[src/rtl/lane_dispatch.sv]
// lane_dispatch
//   Issue-side driver for the SIMD lanes. Accepts one decoded instruction via
//   instr_valid/instr_ready, then issues it to the lane array as a sequence of
//   beats, one per thread group. There are ceil(total_threads/NUM_THREADS)
//   beats. Every output is registered.
//
//   Optional feature: define LANE_DISPATCH_PERF_EN to add the perf_beats and
//   perf_stalls saturating counters.
//
// Ports
//   clk, rst                 clock; synchronous active-high reset
//   instr_valid/instr_ready  decode handshake (ready only in IDLE)
//   in_funct4, in_imm, in_ad1..3, in_is_int, in_is_float, in_we3
//                            instruction fields, latched on accept
//   total_threads            threads in launch, sampled on accept
//   stall                    lane stall: hold the current beat
//   issue_valid, threads, bIdx
//                            beat valid, active-thread mask, beat index
//   FUNCT4, IMM, AD1..3, is_int, is_float, WE3
//                            latched (sanitised) instruction fields
//   done                     one-cycle pulse when a launch completes
//   perf_beats, perf_stalls  (LANE_DISPATCH_PERF_EN only) event counters
//
// State  | meaning
// IDLE   | instr_ready=1; waiting for an instruction
// ISSUE  | driving beats; advance on each cycle without stall
module lane_dispatch #(
    parameter int NUM_THREADS = 4,
    parameter int BIDX_W      = 32,
    parameter int CNT_W       = 16
) (
    input  logic                   clk,
    input  logic                   rst,
    input  logic                   instr_valid,
    output logic                   instr_ready,
    input  logic [3:0]             in_funct4,
    input  logic [31:0]            in_imm,
    input  logic [4:0]             in_ad1,
    input  logic [4:0]             in_ad2,
    input  logic [4:0]             in_ad3,
    input  logic                   in_is_int,
    input  logic                   in_is_float,
    input  logic                   in_we3,
    input  logic [CNT_W-1:0]       total_threads,
    input  logic                   stall,
    output logic                   issue_valid,
    output logic [NUM_THREADS-1:0] threads,
    output logic [BIDX_W-1:0]      bIdx,
    output logic [3:0]             FUNCT4,
    output logic [31:0]            IMM,
    output logic [4:0]             AD1,
    output logic [4:0]             AD2,
    output logic [4:0]             AD3,
    output logic                   is_int,
    output logic                   is_float,
    output logic                   WE3,
    output logic                   done
`ifdef LANE_DISPATCH_PERF_EN
    ,
    output logic [31:0]            perf_beats,
    output logic [31:0]            perf_stalls
`endif
);

    typedef enum logic {
        IDLE  = 1'b0,
        ISSUE = 1'b1
    } state_t;

    localparam logic [CNT_W-1:0] NT = CNT_W'(NUM_THREADS);

    state_t                 state_q, state_d;
    logic                   iv_q, iv_d;
    logic [NUM_THREADS-1:0] thr_q, thr_d;
    logic [CNT_W-1:0]       beat_q, beat_d;
    logic [CNT_W-1:0]       last_q, last_d;
    logic [NUM_THREADS-1:0] fmask_q, fmask_d;
    logic [3:0]             funct4_q, funct4_d;
    logic [31:0]            imm_q, imm_d;
    logic [4:0]             ad1_q, ad1_d;
    logic [4:0]             ad2_q, ad2_d;
    logic [4:0]             ad3_q, ad3_d;
    logic                   is_int_q, is_int_d;
    logic                   is_float_q, is_float_d;
    logic                   we3_q, we3_d;
    logic                   done_q, done_d;

    // Launch geometry from the incoming total: index of the final beat and
    // the mask for that beat (a zero remainder means a full final group).
    logic [CNT_W-1:0]       last_in;
    logic [CNT_W-1:0]       rem_in;
    logic [NUM_THREADS-1:0] fmask_in;
    logic [CNT_W-1:0]       beat_nxt;

    always_comb begin
        last_in  = (total_threads - CNT_W'(1)) / NT;
        rem_in   = total_threads % NT;
        fmask_in = '0;
        for (int i = 0; i < NUM_THREADS; i++) begin
            fmask_in[i] = (rem_in == '0) || (CNT_W'(i) < rem_in);
        end
    end

    always_comb begin
        state_d    = state_q;
        iv_d       = iv_q;
        thr_d      = thr_q;
        beat_d     = beat_q;
        last_d     = last_q;
        fmask_d    = fmask_q;
        funct4_d   = funct4_q;
        imm_d      = imm_q;
        ad1_d      = ad1_q;
        ad2_d      = ad2_q;
        ad3_d      = ad3_q;
        is_int_d   = is_int_q;
        is_float_d = is_float_q;
        we3_d      = we3_q;
        done_d     = 1'b0;
        beat_nxt   = beat_q + CNT_W'(1);

        case (state_q)
            IDLE: begin
                if (instr_valid) begin
                    funct4_d   = in_funct4;
                    imm_d      = in_imm;
                    ad1_d      = in_ad1;
                    ad2_d      = in_ad2;
                    ad3_d      = in_ad3;
                    // Int wins over float; an untyped op must never write
                    // back, since the lane result would be garbage.
                    is_int_d   = in_is_int;
                    is_float_d = in_is_float & ~in_is_int;
                    we3_d      = in_we3 & (in_is_int | in_is_float);
                    last_d     = last_in;
                    fmask_d    = fmask_in;
                    beat_d     = '0;
                    if (total_threads == '0) begin
                        done_d = 1'b1;
                    end else begin
                        state_d = ISSUE;
                        iv_d    = 1'b1;
                        thr_d   = (last_in == '0) ? fmask_in : '1;
                    end
                end
            end
            ISSUE: begin
                if (!stall) begin
                    if (beat_q == last_q) begin
                        state_d = IDLE;
                        iv_d    = 1'b0;
                        thr_d   = '0;
                        done_d  = 1'b1;
                    end else begin
                        beat_d = beat_nxt;
                        thr_d  = (beat_nxt == last_q) ? fmask_q : '1;
                    end
                end
            end
            default: begin
                state_d = IDLE;
                iv_d    = 1'b0;
            end
        endcase
    end

    always_ff @(posedge clk) begin
        if (rst) begin
            state_q    <= IDLE;
            iv_q       <= 1'b0;
            thr_q      <= '0;
            beat_q     <= '0;
            last_q     <= '0;
            fmask_q    <= '0;
            funct4_q   <= '0;
            imm_q      <= '0;
            ad1_q      <= '0;
            ad2_q      <= '0;
            ad3_q      <= '0;
            is_int_q   <= 1'b0;
            is_float_q <= 1'b0;
            we3_q      <= 1'b0;
            done_q     <= 1'b0;
        end else begin
            state_q    <= state_d;
            iv_q       <= iv_d;
            thr_q      <= thr_d;
            beat_q     <= beat_d;
            last_q     <= last_d;
            fmask_q    <= fmask_d;
            funct4_q   <= funct4_d;
            imm_q      <= imm_d;
            ad1_q      <= ad1_d;
            ad2_q      <= ad2_d;
            ad3_q      <= ad3_d;
            is_int_q   <= is_int_d;
            is_float_q <= is_float_d;
            we3_q      <= we3_d;
            done_q     <= done_d;
        end
    end

    assign instr_ready = (state_q == IDLE);
    assign issue_valid = iv_q;
    assign threads     = thr_q;
    assign bIdx        = BIDX_W'(beat_q);
    assign FUNCT4      = funct4_q;
    assign IMM         = imm_q;
    assign AD1         = ad1_q;
    assign AD2         = ad2_q;
    assign AD3         = ad3_q;
    assign is_int      = is_int_q;
    assign is_float    = is_float_q;
    assign WE3         = we3_q;
    assign done        = done_q;

`ifdef LANE_DISPATCH_PERF_EN
    logic [31:0] perf_beats_q, perf_beats_d;
    logic [31:0] perf_stalls_q, perf_stalls_d;

    always_comb begin
        perf_beats_d  = perf_beats_q;
        perf_stalls_d = perf_stalls_q;
        if (iv_q && !stall && (perf_beats_q != '1)) begin
            perf_beats_d = perf_beats_q + 32'd1;
        end
        if (iv_q && stall && (perf_stalls_q != '1)) begin
            perf_stalls_d = perf_stalls_q + 32'd1;
        end
    end

    always_ff @(posedge clk) begin
        if (rst) begin
            perf_beats_q  <= '0;
            perf_stalls_q <= '0;
        end else begin
            perf_beats_q  <= perf_beats_d;
            perf_stalls_q <= perf_stalls_d;
        end
    end

    assign perf_beats  = perf_beats_q;
    assign perf_stalls = perf_stalls_q;
`endif

endmodule
[config.mk]
export PLATFORM = ihp-sg13g2
export DESIGN_NAME = lane_dispatch
export DESIGN_NICKNAME = d
export VERILOG_FILES = /design/src/rtl/lane_dispatch.sv
export SDC_FILE = /design/constraint.sdc
export NUM_CORES = 1
export LEC_CHECK = 0
export BUFFER_PORTS_ARGS = -buffer_cell sg13g2_buf_2
export CAP_MARGIN = 10
export CORE_MARGIN = 22
export CORE_UTILIZATION = 38
export CTS_CLUSTER_DIAMETER = 30
export DETAILED_ROUTE_END_ITERATION = 8
export SYNTH_ARGS = -nofsm -noshare
export SYNTH_HDL_FRONTEND = slang
export SYNTH_SLANG_ARGS = --single-unit
[constraint.sdc]
create_clock -name clk -period 1.95 [get_ports clk]
set_input_delay 0.39 -clock clk [delete_from_list [all_inputs] [get_ports clk]]
set_output_delay 0.39 -clock clk [all_outputs]
set_load 0.1 [all_outputs]
## Word-level counts from Yosys, hierarchy flattened

Cells that the tools add are included.

- Flip-flop bits (word level): 95
- Input bits: 74
- Output and inout bits: 93
- Logic and storage cells: 70

- $add $sub $neg: 2
- Magnitude comparators: 4
- Eq/ne operators: 7
- Muxes and demuxes: 26
- Bitwise logic cells: 5
- Reduce and logical (&&, ||, !) cells: 11

Operator list:

| cell | count |
|---|---|
| 16-bit logical NOT | 3 |
| 16-bit two-way mux | 3 |
| 16-bit by 14-bit equality test with 1-bit output | 2 |
| 16-bit one-hot mux with 2 select lines | 1 |
| 4-bit two-way mux | 6 |
| 16-bit by 1-bit adder with 16-bit output (second input constant) | 1 |
| 16-bit by 1-bit subtractor with 16-bit output (second input constant) | 1 |
| 1-bit two-way mux | 12 |
| 2-bit != test (second input constant) | 4 |
| 4-bit one-hot mux with 2 select lines | 1 |
| 1-bit one-hot mux with 2 select lines | 3 |
| 3-bit AND reduction | 2 |
| 1-bit logical OR | 4 |
| 1-bit by 2-bit < comparator with 1-bit output (first input constant) | 2 |
| 2-bit < comparator (first input constant) | 2 |
| 4-bit AND reduction | 1 |
| 1-bit bitwise AND | 2 |
| 2-bit by 1-bit != test with 1-bit output (second input constant) | 1 |
| 1-bit NOT | 2 |
| 2-bit AND reduction | 1 |
| 1-bit bitwise OR | 1 |

## Depth between registers and ports, before layout

Gate-level depths: netlist of the first run.

- Depth after elaboration: 6
- Mapped depth: 11
- Depth with buffers taken out: 7

## Least setup slack after synthesis of the first run

OpenSTA, ideal clock, no wires.

- Kind: register to register
- From: reg beat_q[2]
- To: reg thr_q[1] (netlist: threads[1])
- Library setup time: 0.128 ns
- Data arrival time: 1.747 ns
- Required time: 1.822 ns
- Setup slack: 0.075 ns
- Stages on the path, launching flop included: 10
- Path buffers: 2
- Clock period less this slack: 1.875 ns
- Path through: dfrbpq_1 buf_8 nand4_1 buf_2 nor4_2 o21ai_1 nor3_2 nand4_1 nor4_1 nor4_2

- Word-level cells in the longest chain between the ends: 6
- Elaborated cells on any way between the ends: 7
- Those cells by class: add/sub: 1; eq/ne: 2; mux: 4

RTL lines:

| what | RTL line | source |
|---|---|---|
| start, declared | 75 | `logic [CNT_W-1:0] beat_q, beat_d;` |
| start signal, assigned | 188 | `beat_q <= beat_d;` |
| 16-bit by 1-bit adder with 16-bit output | 120 | `beat_nxt = beat_q + CNT_W'(1);` |
| 16-bit by 14-bit equality test with 1-bit output | 156 | `thr_d = (beat_nxt == last_q) ? fmask_q : '1;` |
| 4-bit two-way mux | 156 |  |
| 4-bit two-way mux (*) | 149 | `if (beat_q == last_q) begin` |
| 4-bit two-way mux (*) | 148 | `if (!stall) begin` |
| 4-bit one-hot mux with 2 select lines (*) | 122 | `case (state_q)` |
| end signal, assigned | 187 | `thr_q <= thr_d;` |
| end, declared | 74 | `logic [NUM_THREADS-1:0] thr_q, thr_d;` |

Every way passes the cells marked *; elsewhere a longest branch is shown, timed or not. The select of a mux whose other input is x is not followed.
A chain may end at the register's enable or synchronous reset.

## Worst setup path after layout of the first run

- From: reg beat_q[0]
- To: reg thr_q[2] (netlist: threads[2])

Same word-level chain as after synthesis.

==> run_results.csv, run 1 <==
group,metric,value,unit
clock_tree,cts_buffers,17,
cells_and_area,num_antenna_cells,0,
logic_synthesis,yosysUniqueCellTypes,38,
logic_synthesis,yosys_warnings,1,
cells_and_area,layout-drive-gt1-share,21.6,%
clock_tree,tritoncts,"built",
pwr,pwr-share-clk,33.7,%
outcome,violations,"fanout limit",
logic_synthesis,syn_inst,591,
logic_synthesis,ys.flop_type,"dfrbpq_1",
grt,grt_pass1_wl,32100,um
clock_tree,clk_latency,300,ps
place,post-dp-hpwl,17700,um
cells_and_area,fin_nets,938,
logic_synthesis,yosysTopAreaCellShare,50.3,%
setup_path,crit_path_max_fanout,8,
logic_synthesis,syn_area,9250,um2
place,routabilityCongestion,0.583,
min_path,worstHoldPathType,"in -> reg",
route,drc,0,
floorplan,core,24100,um2
grt,grt_max_degree,17,
logic_synthesis,syn_avg_cell_area,15.7,um2
floorplan,n_tap_cell,0,
cells_and_area,instances_no_fill,863,
timing,timing.clock.skew,4.14,ps
pwr,combPwrFrac,13.9,%
timing,tns,0,ps
clock_tree,clkSinkCount,95,
logic_synthesis,ys_top_cells_by_count,"119 x nand2_1, 95 x a21oi_1, 95 x dfrbpq_1, 45 x buf_1, 36 x nor2_1",
timing,worst_pin_slew,329,ps
grt,antenna_found_initial,0,
pwr,power.density,446,nW/um2
clock_tree,postCtsSetupBuffers,0,
timing,hold_viol_final,0,
grt,gr-usage-all-layers,7.20,%
run,cap_violations,0,
timing,fin_crit,1680,ps
grt,grt_overflow,0,
pwr,p_leak,814,nW
route,first_iter_violations,187,
timing,fin_crit_sh,86.4,%
clock_tree,holdBufCountCts,0,
timing,drv_slew,0,
route,routed_wirelength,21500,um
route,routedWlPerCell,24.9,um
grt,grt_pass1_vias,4761,
clock_tree,ctsResizeCount,0,
clock_tree,clock_path_buffers,2,
clock_tree,clkTransAtPathRegs,30,ps
floorplan,io_pins,167,
timing,fmax,594,MHz
clock_tree,root_buffer,"buf_8",
logic_synthesis,ys_seq_elements,95,
setup_path,required,2120,ps
clock_tree,h-tree-depth,4,
floorplan,fp.dieH,200,um
route,viasPerCell,5.20,
logic_synthesis,ys_seq_area_share,50.3,%
logic_synthesis,ys_top_cells_by_area,"dfrbpq_1 50%, nand2_1 9.3%, a21oi_1 9.3%",
route,first_pass_iters,4,
floorplan,die-area,40000,um2
timing,drv_fanout,1,
cells_and_area,area_delta_synth_final,30.2,%
pwr,p_sw_share,22.1,%
place,io_buffers,150,
timing,slew-limit-headroom,86.9,%
route,final_antenna_net_count,0,
setup_path,critPathLaunchType,"flip-flop",
cells_and_area,fill_cells,1433,
floorplan,initial_utilization,38.4,%
floorplan,row_count,41,
logic_synthesis,synth_top_area_cell,"dfrbpq_1",
outcome,status,"complete, but fails checks",
timing,rsz0062_at_grt,"false",
setup_path,end_kind,"flip-flop",
timing,setup_viol,0,
pwr,power_switching,1.19,mW
setup_path,crit_type,"reg -> reg",
route,num_vias,4491,
logic_synthesis,synth_most_common_cell,"nand2_1",
setup_path,cp.arrival,1860,ps
floorplan,die_x,200,um
pwr,ir_drop,8.48,mV
setup_path,worst-r2r-setup-slack,270,ps
pwr,seqPwrFrac,52.3,%
pwr,p_int,4.18,mW
place,dp_cells,845,
==> metrics by stage <==
step           area, um2  utilization (%)  worst slack (ps)  power [mW]  hold WS [ps]
2_1_floorplan      10000                -              74.7        3.39           274
3_3_place_gp       11300             46.8               294        3.58           284
3_5_place_dp       11300             46.8               268        3.58           288
4_1_cts            12000             50.0               242        5.41           233
5_1_grt            12000             50.0               119        5.54           234
6_report           12000             50.0               266        5.37           261
==> cells by family after synthesis <==
group	count (synthesis)	share of synthesized area, %
xor+xnor	34	5.33
other cells	2	0.157
flops	95	50.3
buf+inv	73	6.57
mux	1	0.196
simple gates	252	24.0
compound gates	134	13.4
==> routing by layer <==
layer / track usage [%] / wire, um
Metal3: 12.1 / 9910
Metal4: 0 / 234
Metal5: 0 / 0
Metal2: 17.2 / 11300
==> flip-flops by register name, indices dropped and copies added (netlist names) <==
name	count
AD3	5
issue_valid	1
beat_q	16
AD1	5
threads	4
fmask_q	4
AD2	5
is_int	1
FUNCT4	4
is_float	1
state_q	1
IMM	32
last_q	14
WE3	1
done	1
==> power by group through the flow <==
stage	combinational [mW]	sequential (mW)	clock, mW
global placement	0.745	2.83	0
floorplan	0.308	3.08	0
CTS	0.749	2.81	1.85
finish	0.748	2.81	1.81
detailed placement	0.747	2.84	0
global route	0.802	2.82	1.92
==> critical path: stages, from the launching register on <==
cell      delay [ps]
dfrbpq_1         260
nand4_1          220
buf_1            150
nor4_1           220
o21ai_1           80
nand2b_1          50
nand4_1          250
nor4_1           250
nor4_2            80
==> area by class of cell <==
cell class | count | area [um2] | area share (%)
Sequential cell | 95 | 4650 | 38.6
Multi-Input combinational cell | 421 | 3980 | 33.0
Timing Repair Buffer | 205 | 1790 | 14.8
Tie cell | 111 | 806 | 6.69
Clock buffer | 17 | 749 | 6.22
Inverter | 13 | 70.8 | 0.587
Clock inverter | 1 | 5.44 | 0.0452
==> placed cells by master, fill, tap and decap left out <==
cell type / count
xor2_1: 21
a22oi_1: 2
mux2_1: 1
nor3_1: 6
nor2_1: 36
buf_2: 155
a221oi_1: 2
and4_1: 3
nor2_2: 2
nor2b_1: 17
xnor2_1: 13
inv_1: 14
buf_16: 16
nand3b_1: 6
dfrbpq_1: 95
a21oi_1: 95
a21o_2: 1
or2_1: 6
or4_1: 2
tielo: 16
nand2b_1: 7
nor3_2: 2
nand4_1: 11
nor4_1: 14
and2_1: 3
buf_8: 2
a21o_1: 2
nand3_1: 5
nor2b_2: 1
tiehi: 95
nor4_2: 6
nand2_1: 119
or3_2: 1
buf_1: 49
and3_1: 3
o21ai_1: 32
or3_1: 2
==> path summary, 6_finish.rpt <==
kind,startpoint,to,depth (start not counted)
worst max-delay path,beat_q[0],threads[2],8
worst min-delay path,in_ad2[3],AD2[3],3
worst min register to register,IMM[19],IMM[19],2
worst max register to register,beat_q[0],threads[2],8
Power figures use the tool's default switching activity.
==> run 2, diff against run 1 <==
--- a/config.mk
+++ b/config.mk
@@ -5,6 +5,7 @@
 export SDC_FILE = /design/constraint.sdc
 export NUM_CORES = 1
 export LEC_CHECK = 0
+export ABC_AREA = 1
 export BUFFER_PORTS_ARGS = -buffer_cell sg13g2_buf_2
 export CAP_MARGIN = 10
 export CORE_MARGIN = 22
==> run 2 against run 1 <==
Net effect:
- the flow still finishes with violations (fanout limit)
- cell count up 2.2%
- sequential share of layout area up 0.98 points
- clock skew down 1.0 ps
- highest routed layer unchanged
- largest power group unchanged
- sequential power about the same
==> run_results.csv, run 2 <==
group,metric,value,unit
outcome,status,"complete, but fails checks",
outcome,violations,"fanout limit",
setup_path,cp_slowest_cell,"dfrbpq_2",
logic_synthesis,yosys_warnings,1,
pwr,power_switching,1.21,mW
min_path,hp-start,"in_imm[2]",
cells_and_area,fill_cells,1348,
grt,antenna_found_initial,0,
place,post-dp-hpwl,16800,um
pwr,combPwrFrac,13.4,%
logic_synthesis,synth_top_area_cell,"dfrbpq_1",
cells_and_area,num_antenna_cells,0,
grt,grt_overflow,0,
logic_synthesis,syn_area,8710,um2
floorplan,die-area,38200,um2
timing,fmax,601,MHz
pwr,seqPwrFrac,51.5,%
floorplan,die_x,195,um
setup_path,required,2130,ps
timing,fin_crit_sh,85.3,%
timing,hold_ws,254,ps
setup_path,worst-r2r-setup-slack,290,ps
route,viasPerCell,4.73,
logic_synthesis,syn_inst,582,
timing,hold_viol_final,0,
place,routabilityCongestion,0.593,
route,drc,0,
timing,worst_pin_slew,266,ps
timing,drv_slew,0,
place,dpl-instance-area,10900,um2
clock_tree,clk_latency,300,ps
route,num_vias,4171,
grt,use_metal3,12.4,%
grt,gr-usage-all-layers,7.17,%
clock_tree,clock_path_buffers,2,
setup_path,path_cells,"nand2_1 -> nor3_2 -> buf_1 -> nand2_1 -> xnor2_1 -> nor3_1 -> nand2_1 -> nor2_1 -> nor2b_1 -> nand2_1 -> nor2_2 -> nand3_1 -> nand2_1 -> a21oi_1",
grt,grt_use_metal4,0,%
cells_and_area,layout_commonest_cell,"buf_2",
logic_synthesis,yosysTopAreaCellShare,53.5,%
setup_path,r2r_cells,14,
min_path,min_path_cells,3,
min_path,hold_end,"IMM[2]",
logic_synthesis,syn_avg_cell_area,15.0,um2
grt,grtUsagemetal2,16.8,%
clock_tree,clkTransAtPathRegs,30,ps
logic_synthesis,ys_seq_area_share,53.5,%
clock_tree,root_buffer,"buf_8",
floorplan,row_count,39,
setup_path,end_kind,"flip-flop",
setup_path,crit_path_max_fanout,6,
logic_synthesis,ys_top_cells_by_area,"dfrbpq_1 53%, o21ai_1 8.6%, nand2_1 8.5%",
floorplan,initial_utilization,39.1,%
grt,grt_pass1_wl,30200,um
timing,fin_crit,1660,ps
logic_synthesis,synth_most_common_cell,"nand2_1",
setup_path,r2r_end,"threads[0]",
pwr,pwr-share-clk,35.1,%
clock_tree,tritoncts,"built",
timing,drv_fanout,1,
grt,grt_pass1_vias,4381,
setup_path,cpPeakStageDelay,230,ps
timing,slew-limit-headroom,89.4,%
setup_path,critPathLaunchType,"flip-flop",
setup_path,cp.buffers_inverters,1,
cells_and_area,largest_register_ffs,32,
pwr,p_int,4.25,mW
setup_path,crit_top_cell,"nand2_1",
clock_tree,clkSinkCount,95,
pwr,power.density,464,nW/um2
clock_tree,cts_buffers,17,
min_path,worstHoldPathType,"in -> reg",
floorplan,io_pins,167,
setup_path,crit_type,"reg -> reg",
place,io_buffers,150,
floorplan,core,22300,um2
logic_synthesis,yosysUniqueCellTypes,29,
cells_and_area,area_delta_synth_final,35.2,%
logic_synthesis,ys_seq_elements,95,
clock_tree,h-tree-depth,4,
setup_path,cp.arrival,1840,ps
timing,setup_viol,0,
pwr,p_leak,707,nW
floorplan,fp.dieH,195,um
route,final_antenna_net_count,0,
cells_and_area,fin_util,52.8,%
route,routed_wirelength,20000,um
route,first_pass_iters,4,
route,first_iter_violations,150,
timing,tns,0,ps
setup_path,path_delay_family,"simple AND/OR/NAND/NOR gates",
cells_and_area,most-common-layout-cells,"153 x buf_2, 102 x nand2_1, 97 x inv_1",
floorplan,n_tap_cell,0,
cells_and_area,design_area,11800,um2
logic_synthesis,ys_top_cells_by_count,"102 x nand2_1, 96 x inv_1, 95 x dfrbpq_1, 83 x o21ai_1, 39 x buf_1",
pwr,power,5.46,mW
logic_synthesis,ys.flop_type,"dfrbpq_1",
timing,timing.clock.skew,3.13,ps
run,cap_violations,0,
timing,rsz0062_at_grt,"false",
grt,grt-busiest-layer,"Metal2",
route,routedWlPerCell,22.7,um
pwr,ir_drop,12.8,mV
cells_and_area,layout-drive-gt1-share,21.3,%
clock_tree,holdBufCountCts,0,
grt,grt_max_degree,17,
setup_path,r2r-start,"beat_q[1]",
cells_and_area,fin_nets,943,
pwr,p_sw_share,22.1,%
==> run 2: cell types whose count changed after synthesis, moves of 8 or more <==
cell	previous run	this run
a21oi_1	95	32
inv_1	13	96
nand2_1	119	102
nand3_1	5	16
nor2_1	36	28
nor2b_1	17	6
nor4_1	14	4
o21ai_1	32	83
xor2_1	21	10
==> run 2: worst max-delay path by stage <==
stage                     cells past startpoint           to  slack (ps)              from
after CTS                                    14   threads[0]         190         beat_q[1]
after global placement                       13   threads[1]          90  total_threads[0]
after global routing                         13   threads[2]          80         beat_q[1]
after floorplan                              14  issue_valid         -40  total_threads[0]
final                                        14   threads[0]         290         beat_q[1]
after detailed placement                     13   threads[2]          60  total_threads[0]
==> run 2: per-layer routing <==
| layer | vias up | routed length [um] |
|---|---|---|
| Metal1 | 2385 | - |
| Metal2 | 1736 | 10200 |
| Metal3 | 50 | 9530 |
| Metal4 | 0 | 302 |
| Metal5 | - | 0 |
==> run 2: worst reg2reg max path, delay by kind of cell (launching register included) <==
family	cells	stage delay, ps
xor gates and xnor gates	1	120
DFF	1	230
buffers and inverters	1	120
AOI/OAI and AO/OA	1	60
and+or+nand+nor	11	1020
==> run 2: area by class of cell <==
class / count / area [um2] / share of cell area, %
inverter: 96 / 523 / 4.44
clock buffer: 31 / 851 / 7.23
timing repair buffer: 201 / 1740 / 14.8
multi-input combinational: 347 / 3190 / 27.1
clock inverter: 1 / 5.44 / 0.0462
sequential: 95 / 4660 / 39.6
tie: 111 / 806 / 6.84
==> run 2: kinds of logic (layout without fill, tap and decap cells) <==
kind of cell / after synthesis / in the layout / share of synthesized area (%)
buf+inv: 138 / 329 / 9.80
xor+xnor: 29 / 29 / 4.84
compound gates: 123 / 123 / 13.1
other cells: 2 / 111 / 0.167
flops: 95 / 95 / 53.5
simple gates: 195 / 195 / 18.6
==> run 2: timing repair <==
| action | 4_1_cts | 5_1_grt |
|---|---|---|
| gates resized for setup | 0 | 1 |
| setup endpoints to repair | 0 | 1 |
| setup buffers | 0 | 1 |
==> run 2: through the flow <==
step / cells / setup WS, ps
final: 882 / 287
after global routing: 882 / 76.3
after CTS: 881 / 189
after detailed placement: 849 / 61.2
after global placement: 849 / 94.9
after floorplan: 691 / -41.9
==> run 2: power by group through the flow <==
| stage | Clock [mW] | Sequential (mW) | Combinational [mW] |
|---|---|---|---|
| 3_3_place_gp | 0 | 2.84 | 0.732 |
| 3_5_place_dp | 0 | 2.84 | 0.733 |
| 6_report | 1.92 | 2.82 | 0.734 |
| 2_1_floorplan | 0 | 3.11 | 0.274 |
| 4_1_cts | 1.96 | 2.82 | 0.734 |
| 5_1_grt | 2.04 | 2.82 | 0.787 |
==> run 3, diff against run 2 <==
--- a/config.mk
+++ b/config.mk
@@ -8,6 +8,7 @@
 export ABC_AREA = 1
 export BUFFER_PORTS_ARGS = -buffer_cell sg13g2_buf_2
 export CAP_MARGIN = 10
+export CORE_ASPECT_RATIO = 2
 export CORE_MARGIN = 22
 export CORE_UTILIZATION = 38
 export CTS_CLUSTER_DIAMETER = 30
==> run 3 against run 2 <==
Net effect:
- core utilization fell by 0.10 points
- sequential cell count is the same
- total power grew 0.46%
- clock-buffer cell count shrank 1
- global-route usage is 0.44 points higher
- register-to-register slack worse by 150 ps
- first-iteration DRC count up 73%
- clock skew is essentially flat
- sequential share of layout area is 0.39 points lower
- combinational power is 3.0% higher
- largest cell class unchanged
- die area increased by 2.1%
- the flow still finishes with violations (fanout limit)
==> run_results.csv, run 3 (synthesis gave the netlist of run 2 again) <==
group,metric,value,unit
floorplan,core,22600,um2
outcome,violations,"fanout limit",
cells_and_area,largest_register_ffs,32,
clock_tree,cts_buffers,17,
setup_path,cp_slowest_cell,"dfrbpq_2",
setup_path,crit_type,"reg -> reg",
clock_tree,tritoncts,"built",
clock_tree,clock_path_buffers,2,
pwr,power.density,462,nW/um2
grt,grt_pass1_vias,4290,
timing,drv_slew,0,
min_path,worstHoldPathType,"in -> reg",
place,routabilityCongestion,0.582,
clock_tree,clk_latency,300,ps
timing,fmax,551,MHz
timing,fin_crit,1820,ps
route,num_vias,4368,
run,cap_violations,0,
clock_tree,holdBufCountCts,0,
setup_path,crit_path_max_fanout,6,
place,io_buffers,150,
clock_tree,root_buffer,"buf_8",
setup_path,end_kind,"flip-flop",
cells_and_area,num_antenna_cells,0,
grt,antenna_found_initial,0,
setup_path,cpPeakStageDelay,220,ps
floorplan,fp.dieH,258,um
route,first_iter_violations,260,
timing,drv_fanout,1,
floorplan,n_tap_cell,0,
floorplan,initial_utilization,38.6,%
setup_path,critPathLaunchType,"flip-flop",
setup_path,path_delay_family,"simple AND/OR/NAND/NOR gates",
route,routed_wirelength,21400,um
setup_path,path_cells,"nand2_1 -> nor3_2 -> buf_1 -> nand2_1 -> xnor2_1 -> nor3_1 -> nand2_1 -> nor2_1 -> nor2b_1 -> nand2_1 -> nor2_2 -> nand3_1 -> nand2_1 -> a21oi_1",
clock_tree,clkSinkCount,95,
route,routedWlPerCell,23.9,um
setup_path,cp.arrival,1990,ps
floorplan,die-area,39000,um2
cells_and_area,area_delta_synth_final,36.6,%
setup_path,cp.buffers_inverters,1,
clock_tree,h-tree-depth,4,
timing,rsz0062_at_grt,"false",
cells_and_area,fin_nets,956,
floorplan,row_count,56,
grt,grt_overflow,0,
place,post-dp-hpwl,17900,um
timing,tns,0,ps
timing,fin_crit_sh,93.1,%
cells_and_area,design_area,11900,um2
cells_and_area,most-common-layout-cells,"154 x buf_2, 102 x nand2_1, 97 x inv_1",
grt,gr-usage-all-layers,7.60,%
route,drc,0,
setup_path,required,2130,ps
grt,grt_max_degree,17,
floorplan,io_pins,167,
cells_and_area,layout-drive-gt1-share,21.6,%
grt,grt_pass1_wl,31100,um
timing,timing.clock.skew,3.40,ps
cells_and_area,layout_commonest_cell,"buf_2",
clock_tree,clkTransAtPathRegs,30,ps
outcome,status,"complete, but fails checks",
pwr,p_leak,715,nW
timing,worst_pin_slew,238,ps
route,final_antenna_net_count,0,
timing,setup_viol,0,
route,first_pass_iters,4,
place,dpl-instance-area,11000,um2
timing,hold_viol_final,0,
route,viasPerCell,4.89,
floorplan,die_x,151,um
pwr,ir_drop,24.1,mV
setup_path,crit_top_cell,"nand2_1",
cells_and_area,fill_cells,1376,
timing,slew-limit-headroom,90.5,%
-- run 3: layout make-up --
class	count	area (um2)	area share (%)
Tie cell	111	806	6.78
Clock buffer	30	844	7.10
Clock inverter	1	5.44	0.0458
Timing Repair Buffer	214	1860	15.7
Sequential cell	95	4660	39.2
Inverter	96	523	4.39
Multi-Input combinational cell	347	3190	26.8
-- run 3: power breakdown --
group	switching, mW	internal, mW
Sequential	0.0385	2.77
Clock	0.617	1.30
Combinational	0.577	0.179
-- run 3: layer usage --
layer   routed length, um  vias up  track usage, %
Metal1                  -     2412               -
Metal2              11100     1848            19.7
Metal3               9340      108            11.4
Metal4                935        0           0.272
Metal5                  0        -               0
-- run 3: worst paths after layout --
kind / start / to / slack (ps) / depth (start not counted)
max: beat_q[1] / threads[3] / 130 / 14
min: rst / last_q[1] / 250 / 2
max reg2reg: beat_q[1] / threads[3] / 130 / 14
min reg2reg: is_int / is_int / 290 / 2
-- run 3: repair_timing --
item	4_1_cts	5_1_grt
endpoints found under the setup margin	0	4
setup buffers	0	1
gates resized for setup	0	1
-- run 3: metrics by stage --
step / power (mW) / hold slack, ps / utilization, % / instances / worst slack, ps
2_1_floorplan: 3.38 / 279 / - / 691 / -41.9
3_3_place_gp: 3.59 / 280 / 48.9 / 862 / 76.5
3_5_place_dp: 3.59 / 282 / 48.9 / 862 / 23.0
4_1_cts: 5.53 / 232 / 52.6 / 893 / 90.9
5_1_grt: 5.67 / 228 / 52.7 / 894 / 24.9
6_report: 5.49 / 248 / 52.7 / 894 / 135
